===== src/rtl/fifo_n.sv =====
// N-entry FIFO with guarded enq/deq/first/clear methods, occupancy count,
// almost-full flag and a sticky protocol-error flag.
module fifo_n #(
  parameter int WIDTH    = 128,
  parameter int DEPTH    = 4,
  parameter int AF_LEVEL = DEPTH - 1
) (
  input  logic                       CLK,
  input  logic                       RST,
  input  logic                       in_enq__ENA,
  input  logic [WIDTH-1:0]           in_enq_v,
  output logic                       in_enq__RDY,
  input  logic                       out_deq__ENA,
  output logic                       out_deq__RDY,
  output logic [WIDTH-1:0]           out_first,
  output logic                       out_first__RDY,
  input  logic                       clear__ENA,
  output logic                       clear__RDY,
  output logic [$clog2(DEPTH+1)-1:0] count,
  output logic                       almost_full,
  output logic                       err
);

  localparam int CW = $clog2(DEPTH + 1);
  localparam int PW = $clog2(DEPTH);

  logic [WIDTH-1:0] mem [DEPTH];
  logic [PW-1:0]    wr_ptr;
  logic [PW-1:0]    rd_ptr;
  logic             enq_fire;
  logic             deq_fire;
  logic             violation;

  // Explicit wrap so non-power-of-two depths stay inside the array.
  function automatic logic [PW-1:0] ptr_next(input logic [PW-1:0] p);
    return (p == PW'(DEPTH - 1)) ? '0 : p + PW'(1);
  endfunction

  assign in_enq__RDY    = (count < CW'(DEPTH));
  assign out_deq__RDY   = (count != '0);
  assign out_first__RDY = out_deq__RDY;
  assign out_first      = mem[rd_ptr];
  assign clear__RDY     = 1'b1;
  assign almost_full    = (count >= CW'(AF_LEVEL));

  assign enq_fire  = in_enq__ENA & in_enq__RDY & ~clear__ENA;
  assign deq_fire  = out_deq__ENA & out_deq__RDY & ~clear__ENA;
  assign violation = ~clear__ENA &
                     ((in_enq__ENA & ~in_enq__RDY) | (out_deq__ENA & ~out_deq__RDY));

  always_ff @(posedge CLK or posedge RST) begin
    if (RST) begin
      wr_ptr <= '0;
      rd_ptr <= '0;
      count  <= '0;
      err    <= 1'b0;
    end else if (clear__ENA) begin
      wr_ptr <= '0;
      rd_ptr <= '0;
      count  <= '0;
      err    <= 1'b0;
    end else begin
      if (enq_fire) wr_ptr <= ptr_next(wr_ptr);
      if (deq_fire) rd_ptr <= ptr_next(rd_ptr);
      if (enq_fire && !deq_fire)
        count <= count + CW'(1);
      else if (deq_fire && !enq_fire)
        count <= count - CW'(1);
      if (violation) err <= 1'b1;
    end
  end

  // Storage is deliberately left out of reset.
  always_ff @(posedge CLK) begin
    if (enq_fire) mem[wr_ptr] <= in_enq_v;
  end

endmodule


===== config.mk =====
export PLATFORM = asap7
export DESIGN_NAME = fifo_n
export DESIGN_NICKNAME = d
export VERILOG_FILES = /design/src/rtl/fifo_n.sv
export SDC_FILE = /design/constraint.sdc
export NUM_CORES = 1
export LEC_CHECK = 0
export ABC_AREA = 1
export BUFFER_PORTS_ARGS = -buffer_cell BUFx2_ASAP7_75t_R
export CAP_MARGIN = 20
export CELL_PAD_IN_SITES_DETAIL_PLACEMENT = 0
export CELL_PAD_IN_SITES_GLOBAL_PLACEMENT = 1
export CORE_MARGIN = 1
export CORE_UTILIZATION = 44
export CORNER = TC
export CTS_BUF_LIST = BUFx8_ASAP7_75t_R
export CTS_CLUSTER_DIAMETER = 10
export CTS_CLUSTER_SIZE = 10
export DETAILED_ROUTE_END_ITERATION = 10
export PLACE_DENSITY_LB_ADDON = 0.2
export SYNTH_ARGS = -nofsm -noshare
export SYNTH_HDL_FRONTEND = slang
export SYNTH_SLANG_ARGS = --single-unit

===== constraint.sdc =====
# times in ps, capacitances in fF
create_clock -name CLK -period 420 [get_ports CLK]
set_input_delay 0 -clock CLK [delete_from_list [all_inputs] [get_ports CLK]]
set_output_delay 0 -clock CLK [all_outputs]
set_load 0.5 [all_outputs]

==> results of run 1 <==
==> metrics by stage <==
step | cell area, µm² | total power, mW | hold slack [ps] | setup WS, ps | utilization (%)
final | 408 | 7.41 | 7.16 | 21.2 | 54.5
after CTS | 397 | 7.38 | -66.2 | 20.3 | 53.1
after global placement | 344 | 6.18 | 18.1 | 80.2 | 46.0
after detailed placement | 344 | 6.22 | 19.2 | 71.1 | 46.0
after floorplan | 332 | 5.53 | -4.42 | 124 | -
after global routing | 408 | 7.70 | 0.428 | 4.86 | 54.5
==> cell families (layout without fill, tap and decap cells) <==
family / Yosys count / after routing / synth area share (%)
AOI/OAI and AO/OA: 1041 / 1041 / 29.8
buffers and inverters: 215 / 1111 / 6.68
and+or+nand+nor: 660 / 660 / 17.5
other: 1 / 9 / 0.0132
DFF: 520 / 520 / 45.9
adders and majority gates: 1 / 1 / 0.0615
xor gates and xnor gates: 1 / 1 / 0.0483
==> area by class of cell <==
cell class	instances	area, µm²	area share [%]
clock buffers	59	10.3	2.53
clock inverters	4	0.204	0.0501
inverters	12	0.685	0.168
multi-input cells	1703	157	38.6
flip-flops and latches	520	152	37.4
well taps	253	7.38	1.81
tie cells	9	0.394	0.0966
repair buffers	1036	79.0	19.4
==> sequential cells by signal, summed over array words and instances (netlist names) <==
name    flops
rd_ptr      2
count       3
mem       512
wr_ptr      2
err         1
==> routing by layer <==
layer | up-vias | global-route usage (%)
M7 | - | 0
M6 | 0 | 0
M5 | 0 | 1.96
M4 | 227 | 2.44
M3 | 1042 | 21.0
M2 | 13400 | 22.7
M1 | 9939 | -
==> worst min-delay path: cells and delay by family <==
kind	cells	cell delay (ps)
buffers and inverters	5	87
AOI/OAI and AO/OA	1	22
==> how the worst max path moves through the flow <==
stage                          startpoint                    to  depth (start not counted)
global placement     count[2]$_DFFE_PP0P_  mem[1][32]$_DFFE_PP_                          5
finish              rd_ptr[0]$_DFFE_PP0P_         out_first[39]                          6
detailed placement   count[2]$_DFFE_PP0P_  mem[1][32]$_DFFE_PP_                          6
CTS                 rd_ptr[0]$_DFFE_PP0P_         out_first[39]                          6
floorplan            count[0]$_DFFE_PP0P_  count[1]$_DFFE_PP0P_                          8
global route        rd_ptr[0]$_DFFE_PP0P_         out_first[39]                          6
==> cells in the mapped netlist <==
cell | number | area (µm²)
OAI21x1_ASAP7_75t_R | 264 | 30.8
BUFx3_ASAP7_75t_R | 48 | 4.20
NOR2x1_ASAP7_75t_R | 260 | 22.7
AO21x1_ASAP7_75t_R | 771 | 67.4
DFFASRHQNx1_ASAP7_75t_R | 8 | 3.03
OR2x2_ASAP7_75t_R | 2 | 0.175
FAx1_ASAP7_75t_R | 1 | 0.204
NAND2x2_ASAP7_75t_R | 1 | 0.146
OR3x1_ASAP7_75t_R | 3 | 0.262
TIEHIx1_ASAP7_75t_R | 1 | 0.0437
BUFx12f_ASAP7_75t_R | 15 | 3.94
INVx4_ASAP7_75t_R | 1 | 0.0875
DFFHQNx1_ASAP7_75t_R | 512 | 149
NAND2x1_ASAP7_75t_R | 386 | 33.8
AOI21x1_ASAP7_75t_R | 4 | 0.467
XOR2x2_ASAP7_75t_R | 1 | 0.160
NOR2x2_ASAP7_75t_R | 2 | 0.292
INVx1_ASAP7_75t_R | 11 | 0.481
BUFx2_ASAP7_75t_R | 92 | 6.71
OA21x2_ASAP7_75t_R | 2 | 0.204
AND3x1_ASAP7_75t_R | 3 | 0.262
AND2x2_ASAP7_75t_R | 3 | 0.262
BUFx6f_ASAP7_75t_R | 40 | 5.83
BUFx4f_ASAP7_75t_R | 8 | 0.933
==> timing repair <==
action,CTS,global route
gates resized for setup,0,2
endpoints found under the hold margin,528,116
hold buffers,577,132
endpoints found under the setup margin,0,35
setup buffers,0,2
==> where the power goes <==
group | internal (mW) | switching [mW] | leakage (nW)
sequential | 2.81 | 0.513 | 117
combinational | 1.80 | 1.34 | 219
clock | 0.477 | 0.476 | 14.2
total | 5.08 | 2.33 | 351
==> impl_summary.log, run 1 <==
[metrics] status: completed
[metrics] minimum clock period: about 400 ps
[metrics] routed length on M2: around 3000 µm
[metrics] post-detailed-routing wire length: approximately 7400 µm
[metrics] Slew Limit Headroom: roughly 30%
[metrics] worst clock skew: about 6 ps
[metrics] Hold Path Stages: 6
[metrics] number of setup violations in the final report: 0
[metrics] post-synthesis sequential area ratio: roughly 46%
[metrics] number of vias per cell after detailed routing: between 6 and 7
[metrics] gate count of the mapped netlist: 2439
[metrics] number of hold violations in the final report: 0
[metrics] most used cells in the layout excluding fill and tap cells: BUFx2_ASAP7_75t_R, AO21x1_ASAP7_75t_R, DFFHQNx1_ASAP7_75t_R
[metrics] WP data required: roughly 420 ps
[metrics] number of cell instances on the worst register-to-register path: 7
[metrics] # clock sinks: 520
[metrics] worst reg2reg startpoint: count[2]$_DFFE_PP0P_
[metrics] Peak VDD IR: slightly above 0.009 V
[metrics] FF-to-FF setup slack: between 30 and 40 ps
[metrics] power density over cell area: between 15000 and 20000 nW/µm²
[metrics] count of routing violations after the opening detailed-route iteration: approximately 330
[metrics] post-detailed-placement half-perimeter wirelength: ~4300 µm
[metrics] deepest level of the CTS H-tree: 2
[metrics] buffers and inverters on the worst path: 3
[metrics] die extent in y: roughly 29 µm
[metrics] # port buffers: between 200 and 300
[metrics] maximum number of pins on one net before global-route repair: about 260
[metrics] aggregate negative setup slack: 0 ps
[metrics] Total Die Area: about 870 µm²
[metrics] number of core rows: between 100 and 150
[metrics] final layout net count: around 3500
[metrics] clk root buf: BUFx8_ASAP7_75t_R
[metrics] WHS Endpoint: mem[3][24]$_DFFE_PP_
[metrics] worst hold start: in_enq_v[24]
[metrics] instance count after placement with tap cells included: ~2800
[metrics] syn_area_per_cell: between 0.1 and 0.15 µm²
[metrics] fraction of final layout cells with drive strength greater than 1: about a third
[metrics] family of cells with the greatest summed delay on the critical path: buffers and inverters
[metrics] wire length of the first global-routing pass: 11400 µm
[metrics] TritonCTS clock tree: built
[metrics] Ports: 270
[metrics] average wire per cell in the routed design: slightly above 2 µm
[metrics] drt drc: 0
[metrics] number of synthesized register bits: 520
[metrics] Max Clock Freq: ~2500 MHz
[metrics] TritonCTS Buffers: 57
[metrics] slew at the pin closest to its max-slew limit: between 200 and 250 ps
[metrics] total via count in the routed design: roughly 25000
[metrics] Total Routing Usage GR: under 10%
[metrics] total number of yosys warnings: 1
[metrics] summed instance area of the synthesized netlist: roughly 330 µm²
[metrics] critical path endpoint category: output pin
[metrics] longest individual stage delay on the worst path: 89 ps
[metrics] M4 wire length: 561 µm
[metrics] routed wl M3: 3650 µm
[metrics] post-route ant nets: 0
[metrics] worst setup path class: reg2out
[metrics] HP Class: in2reg
[metrics] critical path arrival: between 300 and 400 ps
[metrics] number of filler cells placed in the layout: 3896
[metrics] worst-skew pair later-pin latency: around 90 ps
[metrics] end of the worst register-to-register path: mem[1][35]$_DFFE_PP_
[metrics] leak pwr: 351 nW
[metrics] highest routing layer actually used: M5
[metrics] count of non-filler cells in the finished layout: between 3000 and 4000
[metrics] critical path's most frequent cell: AO21x1_ASAP7_75t_R
[metrics] effective utilization at floorplan: 44.3%
[metrics] peak fanout along the critical path: between 50 and 60
[metrics] number of library cell types mapped by synthesis: 24
[metrics] width of the die: roughly 29 µm
[metrics] antenna diode instance count: 0
[metrics] synthesis-to-layout area growth: 22.8%
[metrics] part of the cycle the worst path needs: 94.9%
[metrics] Initial DRT Pass Iterations: 4
[metrics] buffer levels on the longest clock path: 3
[metrics] number of violations of the max-capacitance limit: 0
[metrics] Slowest cell on crit path: DFFASRHQNx1_ASAP7_75t_R
[metrics] Final Slew Violations: 0
[metrics] type of element launching the critical path: flop
[metrics] via count of the first global-routing pass: between 20000 and 25000
[metrics] placeable core area: ~750 µm²
[metrics] series of cell instances along the critical path: INVx6 > BUFx6f > AO21x1 > AO21x1 > NAND2x1 > BUFx2
[metrics] setup repair after global routing missed its margin: false
[metrics] GPL Wtd Cong: approximately 0.53
[metrics] remaining global-route overflow: 0
[metrics] most frequent standard cell in the layout excluding fill and tap cells: BUFx2_ASAP7_75t_R
[metrics] clock transition at the registers of the reported paths: 16 ps
Note: power is estimated with default switching activity, not from simulation.
==> inputs of run 2 (changes only) <==
--- a/config.mk
+++ b/config.mk
@@ -18,6 +18,7 @@
 export CTS_CLUSTER_SIZE = 10
 export DETAILED_ROUTE_END_ITERATION = 10
 export PLACE_DENSITY_LB_ADDON = 0.2
+export RECOVER_POWER = 25
 export SYNTH_ARGS = -nofsm -noshare
 export SYNTH_HDL_FRONTEND = slang
 export SYNTH_SLANG_ARGS = --single-unit
==> run 2 against run 1 <==
- clock-buffer cell count stayed put
- non-clock buffer count is the same
- register-to-register slack got worse by 14 ps
- cell count unchanged
- critical path type unchanged
- largest cell class unchanged
- first-iteration DRC count rose by 5.2%
==> impl_summary.log, run 2 (same netlist as run 1, synthesis figures left out) <==
[metrics] TritonCTS clock tree: built
[metrics] leak pwr: 348 nW (-0.67%)
[metrics] count of routing violations after the opening detailed-route iteration: 345 (+5.2%)
[metrics] critical path arrival: 399 ps (about the same)
[metrics] switch share: 31.5% (+0.037 points)
[metrics] share of power burned in combinational logic: 42.3% (about the same)
[metrics] most used cells in the layout excluding fill and tap cells: BUFx2_ASAP7_75t_R, AO21x1_ASAP7_75t_R, DFFHQNx1_ASAP7_75t_R
[metrics] series of cell instances along the critical path: INVx6 > BUFx6f > AO21x1 > AO21x1 > NAND2x1 > BUFx2
[metrics] worst clock skew: 5.86 ps (-0.0731 ps)
[metrics] slew at the pin closest to its max-slew limit: 223 ps (-3.31 ps)
[metrics] post-route ant nets: 0 (unchanged)
[metrics] Max Clock Freq: 2500 MHz (-0.15%)
[metrics] placed cell area: 344 µm² (unchanged)
[metrics] wire length of the first global-routing pass: 11400 µm (unchanged)
[metrics] routed length on M2: 2950 µm (+0.55%)
[metrics] status: completed
[metrics] maximum number of pins on one net before global-route repair: 259 (unchanged)
[metrics] remaining global-route overflow: 0 (unchanged)
[metrics] part of the cycle the worst path needs: 95.1% (+0.14 points)
[metrics] Total Routing Usage GR: 9.90% (unchanged)
[metrics] clock transition at the registers of the reported paths: 16 ps (about the same)
[metrics] Initial DRT Pass Iterations: 4 (unchanged)
[metrics] largest registers: mem x512, count x3
[metrics] clock network power share: 12.9% (about the same)
[metrics] antenna diode instance count: 0 (unchanged)
[metrics] post-route cell area: 407 µm² (-0.18%)
[metrics] power density over cell area: 18200 nW/µm² (+0.17%)
[metrics] critical path's most frequent cell: AO21x1_ASAP7_75t_R
[metrics] worst setup path class: reg2out
[metrics] post-detailed-routing wire length: 7360 µm (+0.16%)
[metrics] number of hold violations in the final report: 0 (unchanged)
[metrics] clk root buf: BUFx8_ASAP7_75t_R
[metrics] longest individual stage delay on the worst path: 89 ps (about the same)
[metrics] effective utilization at floorplan: 44.3% (unchanged)
[metrics] buffer levels on the longest clock path: 3 (unchanged)
[metrics] # port buffers: 268 (unchanged)
[metrics] crit path setup slack, layout: 20.6 ps (-0.594 ps)
[metrics] synthesis-to-layout area growth: 22.6%
[metrics] width of the die: 29.5 µm (unchanged)
[metrics] placeable core area: 748 µm² (unchanged)
[metrics] deepest level of the CTS H-tree: 2 (unchanged)
[metrics] buffers and inverters on the worst path: 3 (unchanged)
[metrics] total via count in the routed design: 24600 (+0.041%)
[metrics] WP data required: 420 ps (about the same)
[metrics] switching power total: 2.33 mW (+0.10%)
[metrics] routed wl M3: 3660 µm (+0.19%)
[metrics] aggregate negative setup slack: 0 ps (unchanged)
[metrics] most frequent standard cell in the layout excluding fill and tap cells: BUFx2_ASAP7_75t_R
[metrics] number of core rows: 101 (unchanged)
[metrics] Final Slew Violations: 0 (unchanged)
[metrics] minimum clock period: 399 ps (+0.594 ps)
[metrics] critical path endpoint category: output pin
[metrics] drt drc: 0 (unchanged)
[metrics] highest routing layer actually used: M5
[metrics] die extent in y: 29.5 µm (unchanged)
[metrics] post-detailed-placement half-perimeter wirelength: 4290 µm (unchanged)
[metrics] sequential fraction of design power: 44.8% (about the same)
[metrics] # clock sinks: 520 (unchanged)
[metrics] number of violations of the max-capacitance limit: 0 (unchanged)
[metrics] GPL Wtd Cong: 0.528 (unchanged)
[metrics] internal power consumption: 5.08 mW (about the same)
[metrics] Slowest cell on crit path: DFFASRHQNx1_ASAP7_75t_R
[metrics] family of cells with the greatest summed delay on the critical path: buffers and inverters
[metrics] number of vias per cell after detailed routing: 6.84 (about the same)
[metrics] fraction of final layout cells with drive strength greater than 1: 33.2% (about the same)
[metrics] Slew Limit Headroom: 30.2% (+1.0 points)
[metrics] number of setup violations in the final report: 0 (unchanged)
[metrics] Ports: 270 (unchanged)
[metrics] worst-skew pair later-pin latency: 90 ps (about the same)
[metrics] type of element launching the critical path: flop
[metrics] placement-stage worst setup slack: 71.1 ps (unchanged)
[metrics] register with the highest flop count: mem
[metrics] HP Class: in2reg
[metrics] M4 wire length: 549 µm (-2.1%)
[metrics] final layout net count: 3473 (unchanged)
[metrics] Total Die Area: 868 µm² (unchanged)
[metrics] number of flip-flops in the largest register: 512 (unchanged)
[metrics] setup repair after global routing missed its margin: false
[metrics] TritonCTS Buffers: 57 (unchanged)
[metrics] average wire per cell in the routed design: 2.05 µm (+0.16%)
[metrics] peak fanout along the critical path: 58 (unchanged)
[metrics] Peak VDD IR: 0.00930 V (about the same)
[metrics] via count of the first global-routing pass: 23500 (unchanged)
-- run 2: cell types whose count changed in the layout (fill, tap and decap cells not counted) --
cell                 change
BUFx2_ASAP7_75t_R       +15
NAND2x2_ASAP7_75t_R      -1
NAND2x1_ASAP7_75t_R      +1
BUFx6f_ASAP7_75t_R       -8
BUFx3_ASAP7_75t_R        -7
-- run 2: timing repair --
action	4_1_cts	5_1_grt
endpoints found under the setup margin	0	35
gates resized for setup	0	2
setup buffers	0	2
endpoints found under the hold margin	528	116
hold buffers	577	132
-- run 2: path summary, 6_finish.rpt --
check,startpoint,end,slack (ps),cells after the start
setup / recovery,rd_ptr[0]$_DFFE_PP0P_,out_first[39],21,6
hold / removal,in_enq_v[24],mem[3][24]$_DFFE_PP_,7,6
setup reg to reg,count[2]$_DFFE_PP0P_,mem[2][35]$_DFFE_PP_,23,6
hold reg to reg,mem[0][41]$_DFFE_PP_,mem[0][41]$_DFFE_PP_,51,1
max in group asynchronous,RST,rd_ptr[1]$_DFFE_PP0P_,385,8
min in group asynchronous,RST,count[0]$_DFFE_PP0P_,15,8
-- run 2: final cells by class --
cell class              count  area, µm²
fillers                  3905        341
multi-input cells        1703        157
flip-flops and latches    520        152
repair buffers           1036       78.3
clock buffers              59       10.3
well taps                 253       7.38
inverters                  12      0.685
tie cells                   9      0.394
clock inverters             4      0.204
-- run 2: through the flow --
| stage | std cells | util [%] | hold slack (ps) | total power [mW] |
|---|---|---|---|---|
| 5_1_grt | 3596 | 54.4 | 0.428 | 7.70 |
| 4_1_cts | 3460 | 53.1 | -66.2 | 7.38 |
| 3_3_place_gp | 2820 | 46.0 | 18.1 | 6.18 |
| 3_5_place_dp | 2820 | 46.0 | 19.2 | 6.22 |
| 2_1_floorplan | 2447 | - | -4.42 | 5.53 |
| 6_report | 3596 | 54.4 | 7.13 | 7.41 |
-- run 2: power groups by stage --
stage                     Sequential [mW]  Clock (mW)  Combinational (mW)
final                                3.32       0.953                3.14
after global routing                 3.36        1.02                3.32
after CTS                            3.32       0.969                3.09
after detailed placement             3.37           0                2.85
after global placement               3.36           0                2.82
after floorplan                      3.32           0                2.21
-- run 2: per-layer routing --
layer  vias up  track usage (%)
M1        9939                -
M2       13400             22.7
M3        1017             21.0
M4         230             2.44
M5           0             1.96
M6           0                0
M7           -                0
-- run 2: worst register-to-register path: stages, from the launching register on --
cell and delay, ps:
DFFASRHQNx1_ASAP7_75t_R 79, AND3x1_ASAP7_75t_R 58, AND3x1_ASAP7_75t_R 40, BUFx2_ASAP7_75t_R 49, BUFx3_ASAP7_75t_R 95, NAND2x1_ASAP7_75t_R 44, OAI21x1_ASAP7_75t_R 12
==> inputs of run 3 (changes only) <==
--- a/config.mk
+++ b/config.mk
@@ -10,6 +10,7 @@
 export CAP_MARGIN = 20
 export CELL_PAD_IN_SITES_DETAIL_PLACEMENT = 0
 export CELL_PAD_IN_SITES_GLOBAL_PLACEMENT = 1
+export CORE_ASPECT_RATIO = 0.9
 export CORE_MARGIN = 1
 export CORE_UTILIZATION = 44
 export CORNER = TC
==> run 3 against run 2 <==
- setup slack got worse by 8.8 ps
- global-route usage about the same
- fmax is 2.2% lower
- total power fell by 0.22%
- cell count is 0.33% lower
- clock skew grew 1.6 ps
- flip-flop and latch count unchanged
- highest routed layer unchanged
==> impl_summary.log, run 3 (same netlist as run 1, synthesis figures left out) <==
[metrics] status: completed
[metrics] critical path endpoint category: output pin
[metrics] Total Die Area: 868 µm² (about the same)
[metrics] clk root buf: BUFx8_ASAP7_75t_R
[metrics] Peak VDD IR: 0.00670 V (-28%)
[metrics] number of vias per cell after detailed routing: 6.88 (+0.58%)
[metrics] Max Clock Freq: 2450 MHz (-2.2%)
[metrics] buffer levels on the longest clock path: 3 (unchanged)
[metrics] Slew Limit Headroom: 31.4% (+1.2 points)
[metrics] TritonCTS clock tree: built
[metrics] remaining global-route overflow: 0 (unchanged)
[metrics] width of the die: 30.9 µm (+5.0%)
[metrics] synthesis-to-layout area growth: 22.5%
[metrics] via count of the first global-routing pass: 23300 (-0.94%)
[metrics] die extent in y: 28.0 µm (-4.8%)
[metrics] drt drc: 0 (unchanged)
[metrics] TritonCTS Buffers: 57 (unchanged)
[metrics] number of core rows: 96 (-5.0%)
[metrics] wire length of the first global-routing pass: 11500 µm (+0.40%)
[metrics] worst hold margin: 6.17 ps (-0.958 ps)
[metrics] share of power burned in combinational logic: 42.2% (about the same)
[metrics] worst clock skew: 7.45 ps (+1.58 ps)
[metrics] slew at the pin closest to its max-slew limit: 219 ps (-3.94 ps)
[metrics] Final Slew Violations: 0 (unchanged)
[metrics] maximum number of pins on one net before global-route repair: 259 (unchanged)
[metrics] power density over cell area: 18200 nW/µm² (about the same)
[metrics] part of the cycle the worst path needs: 97.2% (+2.1 points)
[metrics] # port buffers: 268 (unchanged)
[metrics] sequential fraction of design power: 44.9% (about the same)
[metrics] fraction of the core area covered by cells at the end of the flow: 54.3% (-0.12 points)
[metrics] clock transition at the registers of the reported paths: 16 ps (about the same)
[metrics] number of flip-flops in the largest register: 512 (unchanged)
[metrics] register with the highest flop count: mem
[metrics] fraction of final layout cells with drive strength greater than 1: 33.1% (about the same)
[metrics] HP Class: in2reg
[metrics] switching power total: 2.33 mW (-0.10%)
[metrics] internal power consumption: 5.06 mW (-0.28%)
[metrics] WP data required: 420 ps (about the same)
[metrics] type of element launching the critical path: flop
[metrics] worst setup path class: reg2out
[metrics] aggregate negative setup slack: 0 ps (unchanged)
[metrics] most frequent standard cell in the layout excluding fill and tap cells: BUFx2_ASAP7_75t_R
[metrics] post-detailed-placement half-perimeter wirelength: 4270 µm (-0.44%)
[metrics] # clock sinks: 520 (unchanged)
[metrics] critical path arrival: 408 ps (+9 ps)
[metrics] GPL Wtd Cong: 0.534 (+1.3%)
[metrics] total via count in the routed design: 24700 (+0.24%)
[metrics] post-route ant nets: 0 (unchanged)
[metrics] most used cells in the layout excluding fill and tap cells: BUFx2_ASAP7_75t_R, AO21x1_ASAP7_75t_R, DFFHQNx1_ASAP7_75t_R
[metrics] antenna diode instance count: 0 (unchanged)
[metrics] switch share: 31.5% (+0.038 points)
[metrics] placeable core area: 749 µm² (+0.10%)
[metrics] Initial DRT Pass Iterations: 3 (-1)
[metrics] worst-skew pair later-pin latency: 91 ps (about the same)
[metrics] peak fanout along the critical path: 129 (+120%)
[metrics] effective utilization at floorplan: 44.3% (-0.045 points)
[metrics] leak pwr: 349 nW (+0.15%)
[metrics] final layout net count: 3471 (-0.058%)
[metrics] number of setup violations in the final report: 0 (unchanged)
[metrics] number of violations of the max-capacitance limit: 0 (unchanged)
[metrics] minimum clock period: 408 ps (+8.82 ps)
[metrics] average wire per cell in the routed design: 2.06 µm (+0.48%)
[metrics] Ports: 270 (unchanged)
[metrics] Total Routing Usage GR: 9.88% (-0.023 points)
[metrics] number of hold violations in the final report: 0 (unchanged)
[metrics] post-detailed-routing wire length: 7370 µm (+0.15%)
[metrics] count of routing violations after the opening detailed-route iteration: 349 (+1.2%)
[metrics] deepest level of the CTS H-tree: 2 (unchanged)
[metrics] largest registers: mem x512, count x3
[metrics] clock network power share: 12.9% (about the same)
## run 3: cell count changes in the layout (fill, tap and decap cells not counted)
cell and change:
BUFx10_ASAP7_75t_R +2, BUFx3_ASAP7_75t_R -2, BUFx6f_ASAP7_75t_R -2, INVx1_ASAP7_75t_R +2
BUFx16f_ASAP7_75t_R -1, BUFx2_ASAP7_75t_R +1, NAND2x1_ASAP7_75t_R -1, NAND2x2_ASAP7_75t_R +1
## run 3: final timing paths
path,startpoint,end,slack (ps),cells past startpoint
worst min register to register,mem[2][83]$_DFFE_PP_,mem[2][83]$_DFFE_PP_,51,1
worst min-delay path,in_enq_v[126],mem[3][126]$_DFFE_PP_,6,6
worst max-delay path,rd_ptr[0]$_DFFE_PP0P_,out_first[81],12,6
worst max register to register,count[2]$_DFFE_PP0P_,mem[0][101]$_DFFE_PP_,24,8
min in group asynchronous,RST,rd_ptr[0]$_DFFE_PP0P_,14,8
max in group asynchronous,RST,wr_ptr[0]$_DFFE_PP0P_,385,8
## run 3: what timing repair did
action | CTS | global route
resized for setup | 0 | 2
setup buffers | 0 | 1
hold buffers | 577 | 130
endpoints found under the hold margin | 528 | 120
setup endpoints to repair | 0 | 46
## run 3: layout make-up
class	instances	area (µm²)
Tie cell	9	0.394
Timing Repair Buffer	1034	78.0
Clock inverter	6	0.292
Multi-Input combinational cell	1703	157
Fill cell	3938	343
Inverter	12	0.685
Sequential cell	520	152
Tap cell	241	7.03
Clock buffer	59	10.3
## run 3: metrics by stage
stage / instances / worst slack [ps] / power, mW / area [µm²]
after CTS: 3452 / 16.9 / 7.37 / 397
final: 3584 / 11.8 / 7.40 / 406
after detailed placement: 2810 / 74.6 / 6.21 / 344
after global routing: 3584 / -4.23 / 7.68 / 406
after floorplan: 2447 / 124 / 5.53 / 332
after global placement: 2810 / 82.5 / 6.18 / 344
## run 3: metal layers
metal | vias up | GRT usage (%) | wire length, µm
M3 | 1067 | 20.6 | 3640
M1 | 9937 | - | -
M2 | 13400 | 23.2 | 3000
M5 | 0 | 2.20 | 232
M7 | - | 0 | 0
M4 | 247 | 1.94 | 496
M6 | 0 | 0 | 0
## run 3: power by group through the flow
| stage | Sequential (mW) | Clock, mW | Combinational, mW |
|---|---|---|---|
| global route | 3.36 | 1.02 | 3.30 |
| global placement | 3.36 | 0 | 2.82 |
| floorplan | 3.32 | 0 | 2.21 |
| CTS | 3.32 | 0.972 | 3.08 |
| detailed placement | 3.37 | 0 | 2.84 |
| finish | 3.32 | 0.954 | 3.12 |
## run 3: worst max-delay path: stages, from the launching register on
cell and delay (ps):
DFFASRHQNx1_ASAP7_75t_R 80, BUFx6f_ASAP7_75t_R 32, BUFx16f_ASAP7_75t_R 28, AO21x1_ASAP7_75t_R 49, AO21x1_ASAP7_75t_R 24, NAND2x1_ASAP7_75t_R 17, BUFx2_ASAP7_75t_R 21
